<file path="src/rtl/muldiv_pkg.sv">
// muldiv_pkg: RV32M opcode encodings and operand signedness helpers.
package muldiv_pkg;
    localparam logic [6:0] FNC7_MULDIV = 7'b0000001;
    localparam logic [2:0] FNC_MUL    = 3'd0;
    localparam logic [2:0] FNC_MULH   = 3'd1;
    localparam logic [2:0] FNC_MULHSU = 3'd2;
    localparam logic [2:0] FNC_MULHU  = 3'd3;
    localparam logic [2:0] FNC_DIV    = 3'd4;
    localparam logic [2:0] FNC_DIVU   = 3'd5;
    localparam logic [2:0] FNC_REM    = 3'd6;
    localparam logic [2:0] FNC_REMU   = 3'd7;

    function automatic logic rs1_signed(input logic [2:0] f);
        return f == FNC_MULH || f == FNC_MULHSU || f == FNC_DIV || f == FNC_REM;
    endfunction

    function automatic logic rs2_signed(input logic [2:0] f);
        return f == FNC_MULH || f == FNC_DIV || f == FNC_REM;
    endfunction
endpackage

</file>
<file path="src/rtl/muldiv_sign_fix.sv">
// muldiv_sign_fix: conditional two's-complement negation of two independent lanes.
module muldiv_sign_fix #(
    parameter int WA = 32,
    parameter int WB = 32
) (
    input  logic [WA-1:0] a,
    input  logic [WB-1:0] b,
    input  logic          neg_a,
    input  logic          neg_b,
    output logic [WA-1:0] fix_a,
    output logic [WB-1:0] fix_b
);
    always_comb begin
        fix_a = neg_a ? -a : a;
        fix_b = neg_b ? -b : b;
    end
endmodule

</file>
<file path="src/rtl/muldiv_unit.sv">
// muldiv_unit: iterative RV32M multiply/divide, one bit per cycle, valid/ready handshake.
module muldiv_unit
    import muldiv_pkg::*;
#(
    parameter int XLEN = 32
) (
    input  logic            clk,
    input  logic            rst,
    input  logic            flush,
    input  logic            in_valid,
    output logic            in_ready,
    input  logic [2:0]      funct3,
    input  logic [XLEN-1:0] rs1_data,
    input  logic [XLEN-1:0] rs2_data,
    output logic            out_valid,
    input  logic            out_ready,
    output logic [XLEN-1:0] result
);
    typedef enum logic [1:0] {IDLE, BUSY, DONE} state_t;
    localparam int CW = $clog2(XLEN);

    state_t            state;
    logic [CW-1:0]     count;
    logic [2:0]        op;
    logic              neg_a, neg_b;
    logic [XLEN-1:0]   opnd;
    logic [2*XLEN-1:0] acc, acc_next, fix_a;
    logic [XLEN-1:0]   mag_a, mag_b, fix_b, fin, spec_val;
    logic [XLEN:0]     sum, diff;
    logic              sa, sb, is_mul, div0, ovf;

    assign in_ready  = state == IDLE;
    assign out_valid = state == DONE;
    assign is_mul    = !op[2];
    assign sa        = rs1_signed(funct3) & rs1_data[XLEN-1];
    assign sb        = rs2_signed(funct3) & rs2_data[XLEN-1];

    muldiv_sign_fix #(.WA(XLEN), .WB(XLEN)) u_pre (
        .a(rs1_data), .b(rs2_data), .neg_a(sa), .neg_b(sb), .fix_a(mag_a), .fix_b(mag_b)
    );

    // acc holds {partial product, multiplier} for multiply and {remainder, dividend/quotient} for divide
    always_comb begin
        sum      = {1'b0, acc[2*XLEN-1:XLEN]} + (acc[0] ? {1'b0, opnd} : '0);
        diff     = acc[2*XLEN-1:XLEN-1] - {1'b0, opnd};
        acc_next = is_mul ? {sum, acc[XLEN-1:1]}
                          : {diff[XLEN] ? acc[2*XLEN-2:XLEN-1] : diff[XLEN-1:0], acc[XLEN-2:0], !diff[XLEN]};
        div0     = funct3[2] && rs2_data == '0;
        ovf      = (funct3 == FNC_DIV || funct3 == FNC_REM) && rs1_data == {1'b1, {(XLEN-1){1'b0}}} && rs2_data == '1;
        spec_val = div0 ? (funct3[1] ? rs1_data : '1) : (funct3[1] ? '0 : rs1_data);
    end

    muldiv_sign_fix #(.WA(2*XLEN), .WB(XLEN)) u_post (
        .a(is_mul ? acc_next : {{XLEN{1'b0}}, acc_next[XLEN-1:0]}), .b(acc_next[2*XLEN-1:XLEN]),
        .neg_a(neg_a ^ neg_b), .neg_b(neg_a), .fix_a(fix_a), .fix_b(fix_b)
    );

    assign fin = op == FNC_MUL ? fix_a[XLEN-1:0] : is_mul ? fix_a[2*XLEN-1:XLEN] : op[1] ? fix_b : fix_a[XLEN-1:0];

    always_ff @(posedge clk or posedge rst) begin
        if (rst) begin
            state  <= IDLE;
            count  <= '0;
            op     <= '0;
            neg_a  <= 1'b0;
            neg_b  <= 1'b0;
            opnd   <= '0;
            acc    <= '0;
            result <= '0;
        end else if (flush) begin
            state <= IDLE;
        end else begin
            case (state)
                IDLE: if (in_valid) begin
                    op     <= funct3;
                    neg_a  <= sa;
                    neg_b  <= sb;
                    opnd   <= funct3[2] ? mag_b : mag_a;
                    acc    <= {{XLEN{1'b0}}, funct3[2] ? mag_a : mag_b};
                    count  <= '0;
                    result <= (div0 || ovf) ? spec_val : result;
                    state  <= (div0 || ovf) ? DONE : BUSY;
                end
                BUSY: begin
                    acc   <= acc_next;
                    count <= count + 1'b1;
                    if (count == CW'(XLEN-1)) begin
                        result <= fin;
                        state  <= DONE;
                    end
                end
                DONE: if (out_ready) state <= IDLE;
                default: state <= IDLE;
            endcase
        end
    end
endmodule

</file>
<file path="config.mk">
export PLATFORM = asap7
export DESIGN_NAME = muldiv_unit
export DESIGN_NICKNAME = d
export VERILOG_FILES = /design/src/rtl/muldiv_pkg.sv /design/src/rtl/muldiv_sign_fix.sv /design/src/rtl/muldiv_unit.sv
export SDC_FILE = /design/constraint.sdc
export NUM_CORES = 1
export LEC_CHECK = 0
export ABC_AREA = 1
export BUFFER_PORTS_ARGS = -buffer_cell BUFx4_ASAP7_75t_R
export CAP_MARGIN = 20
export CORE_ASPECT_RATIO = 0.5
export CORE_MARGIN = 1
export CORE_UTILIZATION = 55
export CORNER = WC
export CTS_CLUSTER_DIAMETER = 5
export DETAILED_ROUTE_END_ITERATION = 10
export GPL_TIMING_DRIVEN = 0
export PLACE_DENSITY = 0.75
export SLEW_MARGIN = 20
export SYNTH_ARGS = -nofsm -noshare
export SYNTH_HDL_FRONTEND = slang
export SYNTH_SLANG_ARGS = --single-unit
</file>
<file path="constraint.sdc">
# times in ps, capacitances in fF
create_clock -name clk -period 1548 [get_ports clk]
set_clock_uncertainty 10 [all_clocks]
set_input_delay 77.4 -clock clk [delete_from_list [all_inputs] [get_ports clk]]
set_output_delay 77.4 -clock clk [all_outputs]
set_load 5 [all_outputs]
</file>
* Yosys cells after proc, flatten, opt, wreduce, memory -nomap -nowiden *
Index checks and enable logic that the tools add are counted.

cells by class
  add/subtract/negate cells = 7
  equality and inequality tests = 15
  multiplexer cells = 30
  bitwise gates (word level) = 4
  reductions and logical operators = 19

operators by type and width
  operator                                        count
  two-way mux 32 bit                              16
  two-way mux 64 bit                              4
  one-hot mux 64 bit (2 select lines)             1
  negator 32 bit                                  3
  == test 32 bit (second input constant)          2
  negator 64 bit                                  1
  one-hot mux 32 bit (2 select lines)             1
  adder 32 x 32 -> 33 bit                         1
  subtractor 33 x 32 -> 33 bit                    1
  logical NOT 32 bit                              1
  two-way mux 2 bit                               5
  one-hot mux 5 bit (2 select lines)              1
  AND reduction 3 bit                             3
  logical OR 1 bit                                7
  == test 3 bit (second input constant)           2
  inequality test 3 bit (second input constant)   2
  one-hot mux 2 bit (3 select lines)              1
  adder 5 x 1 -> 5 bit (second input constant)    1
  == test 5 bit (second input constant)           1
  two-way mux 5 bit                               1
  AND reduction 5 bit                             1
  inequality test 2 bit (second input constant)   2
  == test 3 x 1 -> 1 bit (second input constant)  1
  == test 3 x 2 -> 1 bit (second input constant)  1
  other kinds (12)                                15

storage, ports and cells
  flip-flop bits (word level) = 140
  output and inout bits = 34

* Depth between registers and ports, before layout *
  word-level depth = 11
  mapped depth = 26

* Hierarchy *
Synthesis repeated with hierarchy kept, for this count alone.

unflattened totals
  cells, all modules = 3,224
  area, all modules = 348.200 µm²

modules (own cells, without submodules)
  module                     times used  cells an instance  area each (µm²)  seq. area each (µm²)
  muldiv_unit                1           2,334              255.267          53.071
  muldiv_sign_fix at u_post  1           539                56.089           0.000
  muldiv_sign_fix at u_pre   1           351                36.844           0.000

* Worst setup path after synthesis *
Ideal clock, no wire load.

  path kind = reg2reg
  from = register acc[0]
  to = register result[20]
  setup time = 36.3 ps
  data arrival time = 908.2 ps
  required time = 1,501.7 ps
  path slack = 593.5 ps
  cell stages (with the launch flop) = 25
  path buffers = 1
  period minus slack after synthesis = 954.5 ps
  cells stage by stage = DFFASRHQNx1 -> INVx1 -> BUFx2 -> NAND3x1 -> INVx1 -> FAx1 -> INVx1 -> AOI211x1 -> NOR2x1 -> NAND2x1 -> AOI21x1 -> NOR2x1 -> XOR2x2 -> NOR2x1 -> AOI21x1 -> INVx1 -> NOR2x1 -> AND2x2 -> NAND2x2 -> NOR2x1 -> NOR2x1 -> XOR2x1 -> AOI21x1 -> OAI21x1 -> AOI21x1

between the ends
  word-level cells in the longest chain between the ends = 10
  elaborated cells between the ends (all ways) = 13

ends and longest elaborated chain
  item                                                      line                                          source
  start: declaration                                        muldiv_unit.sv:27                             logic [2*XLEN-1:0] acc, acc_next, fix_a;
  start signal: assignment                                  muldiv_unit.sv:79                             acc <= {{XLEN{1'b0}}, funct3[2] ? mag_a : mag_b};
  start signal: assignment                                  muldiv_unit.sv:85                             acc <= acc_next;
  two-way mux 32 bit                                        muldiv_unit.sv:44                             sum = {1'b0, acc[2*XLEN-1:XLEN]} + (acc[0] ? {1'b0, opnd} : '0);
  adder 32 x 32 -> 33 bit                                   muldiv_unit.sv:44
  two-way mux 64 bit (*)                                    muldiv_unit.sv:46                             acc_next = is_mul ? {sum, acc[XLEN-1:1]}
  two-way mux 64 bit or negator 32 bit (tied branches)      muldiv_unit.sv:54, muldiv_sign_fix.sv:15
  negator 64 bit or two-way mux 32 bit (tied branches)      muldiv_sign_fix.sv:14, muldiv_sign_fix.sv:15
  two-way mux 64 bit or two-way mux 32 bit (tied branches)  muldiv_sign_fix.sv:14, muldiv_unit.sv:58
  two-way mux 32 bit                                        muldiv_unit.sv:58                             assign fin = op == FNC_MUL ? fix_a[XLEN-1:0] : is_mul ? fix_a[2*XLEN-1:XLEN] : op[1] ? fix_b : fix_a[XLEN-1:0] ...
  two-way mux 32 bit (*)                                    muldiv_unit.sv:58
  two-way mux 32 bit (*)                                    muldiv_unit.sv:87                             if (count == CW'(XLEN-1)) begin
  one-hot mux 32 bit (2 select lines) (*)                   muldiv_unit.sv:73                             case (state)
  end signal: assignment                                    muldiv_unit.sv:81                             result <= (div0 || ovf) ? spec_val : result;
  end signal: assignment                                    muldiv_unit.sv:88                             result <= fin;
  end: declaration                                          muldiv_unit.sv:17                             output logic [XLEN-1:0] result

Every way passes the cells marked *; elsewhere a longest branch is shown, timed or not. The select of a mux whose other input is x is not followed.
A chain may end at the register's enable or synchronous reset.

* Final worst setup path *
Same ends and word-level chain as after synthesis.

==> flow_metrics.env <==
export IMPL_dpl_wire_length_mm=8.57
export IMPL_avgSynthCellArea_um2=0.109
export IMPL_fmaxAchievable_mhz=859
export IMPL_fp_coreArea_um2=586
export IMPL_pwr_density_cell_nw_per_um2=4960
export IMPL_critPathKind="reg -> reg"
export IMPL_drt_iter0_drc=589
export IMPL_multi_input_gate_area_um2=241
export IMPL_synth_ff_type="DFFASRHQNx1_ASAP7_75t_R"
export IMPL_post_drt_via_cell_ratio=8.21
export IMPL_die_area_um2=702
export IMPL_timing_critical_path_to="result[20]"
export IMPL_antenna_left=0
export IMPL_most_common_layout_cells="429 x INVx1_ASAP7_75t_R, 401 x NOR2x1_ASAP7_75t_R, 313 x NAND2x1_ASAP7_75t_R, 260 x OAI21x1_ASAP7_75t_R, 242 x AOI21x1_ASAP7_75t_R"
export IMPL_synth_seq_cells=140
export IMPL_timing_rr_start="acc[0]"
export IMPL_postLayoutCoreUtil_pct=61.0
export IMPL_chipWidth_um=36.5
export IMPL_share_of_async_settable_or_async_resettable_flops_after_synthesis_pct=100
export IMPL_num_antenna_cells=0
export IMPL_grt_start_max_net_pins=32
export IMPL_global_route_overflow_total=0
export IMPL_final_hold_violation_count=0
export IMPL_max_vdd_ir_drop_v=0.00279
export IMPL_relSlewSlack_pct=40.0
export IMPL_remaining_drcs=0
export IMPL_fin_hold_ws_ps=5.55
export IMPL_buffer_ports_inserted=104
export IMPL_layout_filler_cells=3334
export IMPL_die_h_um=19.2
export IMPL_maxCapViolCount=0
export IMPL_min_delay_path_class="in -> async"
export IMPL_clock_buffer_count_from_cts=17
export IMPL_layout_drive_gt1_share_pct=26.4
export IMPL_grt_use_total_pct=16.9
export IMPL_yosysSeqAreaShare_pct=16.2
export IMPL_synth_cell_types=45
export IMPL_final_worst_path_cycle_share_pct=75.2
export IMPL_cts_htree_levels=4
export IMPL_floorplan_initialDensity_pct=55.8
export IMPL_timing_rr_end="result[20]"
export IMPL_layout_setup_ws_ps=384
export IMPL_most_frequent_standard_cell_in_the_layout_excluding_fill_and_tap_cells="INVx1_ASAP7_75t_R"
export IMPL_cp_startpoint="acc[0]"
export IMPL_cts_resized_gates=0
export IMPL_post_dp_cell_area_um2=350
export IMPL_stdcell_count=3451
export IMPL_least_margin_pin_slew_ps=192
export IMPL_drt_pass1_iter_count=4
export IMPL_first_pass_grt_wire_length_mm=14.3
export IMPL_ctsRootBufferMaster="BUFx8_ASAP7_75t_R"
export IMPL_fin_tns_setup_ps=0
export IMPL_period_minus_slack_ps=1164
export IMPL_first_global_vias=24300
export IMPL_cts_tree="done"
export IMPL_numClockSinks=140
export IMPL_clkTransAtPathRegs_ps=20
export IMPL_status="finished, final reports clean"
export IMPL_critPathCaptureType="register"
export IMPL_worstRegToRegCells=24
export IMPL_max_clock_path_buffers=2
export IMPL_timing_final_setup_violations=0
export IMPL_drt_wl_total_mm=10.0
export IMPL_area_growth_pct=9.36
export IMPL_power_leakage_nw=3940
export IMPL_timing_critical_path_required_ps=1621
export IMPL_place_congestion=0.660
export IMPL_boundaryPins=106
export IMPL_routed_wire_length_per_instance_um=2.91
export IMPL_post_place_cells=3417
export IMPL_design_final_nets=3354
export IMPL_power_mw=1.77
export IMPL_clock_latency_ps=120
export IMPL_data_arrival_time_at_the_worst_slack_endpoint_ps=1237
export IMPL_synth_area_um2=327
export IMPL_count_of_mapped_cells_out_of_synthesis=3012
export IMPL_rsz0062_at_grt="no"
export IMPL_crit_fanout=10
export IMPL_detailroute_via_count=28300
export IMPL_fin_area_um2=358
export IMPL_area_sequential_um2=53.1
export IMPL_fp_row_count=63
export IMPL_synth_warnings=1
export IMPL_pre_cts_slack_ps=409
export IMPL_timing_max_transition_violations_final=0
export IMPL_reg2reg_slack_ps=384
export IMPL_timing_critical_path_from_type="register"
-- power breakdown --
part / internal [mW] / total [mW] / switching (mW) / leakage [nW]
combinational: 0.577 / 1.48 / 0.901 / 3470
sequential: 0.138 / 0.180 / 0.0427 / 316
clock: 0.0662 / 0.111 / 0.0450 / 146
total: 0.781 / 1.77 / 0.989 / 3940
-- synth_stat cells, drive strengths merged (16+ instances only) --
library cell  instances  area (um^2)
AND2                150         13.2
AND3                 86         7.52
AND4                 16         1.63
AO21                178         15.6
AO22                 23         3.02
AO221                25         3.65
AO32                 39         4.55
AOI21               242         28.2
BUF                 171         13.3
DFFASRHQN           140         53.1
INV                 438         19.3
NAND2               329         29.7
NAND3                30         4.94
NOR2                416         37.3
NOR3                 18         2.89
OA21                120         12.2
OA211                39         4.55
OAI21               260         30.3
OR3                  37         3.24
XNOR2                31         4.97
XOR2                159         25.5
-- critical path: stages (launching register included) --
cell                     delay [ps]
DFFASRHQNx1_ASAP7_75t_R         121
INVx1_ASAP7_75t_R                57
BUFx2_ASAP7_75t_R                76
NAND3x1_ASAP7_75t_R              36
INVx1_ASAP7_75t_R                33
FAx1_ASAP7_75t_R                 36
INVx1_ASAP7_75t_R                38
AOI211x1_ASAP7_75t_R             63
NOR2x1_ASAP7_75t_R               61
NAND2x1_ASAP7_75t_R              33
AOI21x1_ASAP7_75t_R              35
NOR2x1_ASAP7_75t_R               26
XOR2x2_ASAP7_75t_R               64
NOR2x1_ASAP7_75t_R               40
AOI21x1_ASAP7_75t_R              46
INVx1_ASAP7_75t_R                42
NOR2x1_ASAP7_75t_R               40
AND2x2_ASAP7_75t_R               49
NAND2x2_ASAP7_75t_R              18
NOR2x1_ASAP7_75t_R               26
NOR2x1_ASAP7_75t_R               31
XOR2x1_ASAP7_75t_R               50
AOI21x1_ASAP7_75t_R              27
OAI21x1_ASAP7_75t_R              32
AOI21x1_ASAP7_75t_R              25
-- state kept, by name (all words and copies together), names as in the netlist --
register  count
acc          64
count         5
neg_a         1
neg_b         1
op            3
opnd         32
result       32
state         2
-- worst min path at each step --
| stage | to | slack, ps | depth (start not counted) |
|---|---|---|---|
| detailed placement | result[2] | 74 | 1 |
| CTS | result[2] | 6 | 3 |
| finish | result[3] | 6 | 3 |
| global route | result[3] | 1 | 3 |
| global placement | result[6] | 73 | 1 |
| floorplan | result[12] | 70 | 1 |
-- cell type report --
cell class	instances	area share (%)
Inverter	438	5.42
Multi-Input combinational cell	2262	67.5
Tap cell	158	1.29
Clock inverter	12	0.583
Tie cell	140	1.71
Clock buffer	20	1.61
Timing Repair Buffer	110	3.37
Sequential cell	140	14.8
Buffer	171	3.73
-- per-layer routing --
layer / part of all wire, % / global-route usage, % / vias to the layer above / wire length [um]
M5: 1.7 / 1.99 / 17 / 173
M1: - / - / 10200 / -
M6: 0.13 / 0 / 0 / 13
M3: 46 / 33.5 / 2461 / 4630
M7: 0 / 0 / - / 0
M4: 18 / 8.23 / 226 / 1840
M2: 34 / 38.5 / 15400 / 3380
-- logic make-up after synthesis --
family,after synthesis,synth area share (%)
xor gates and xnor gates,190,9.33
buffers and inverters,609,9.99
other,1,0.0134
DFF,140,16.2
and+or+nand+nor,1114,31.7
AOI/OAI and AO/OA,954,32.6
adders and majority gates,4,0.205
-- what timing repair did --
action                    in CTS  in global routing
setup buffers                  0                  0
hold endpoints to repair      25                  0
hold buffers                   2                  0
(Power assumes the default switching activity.)
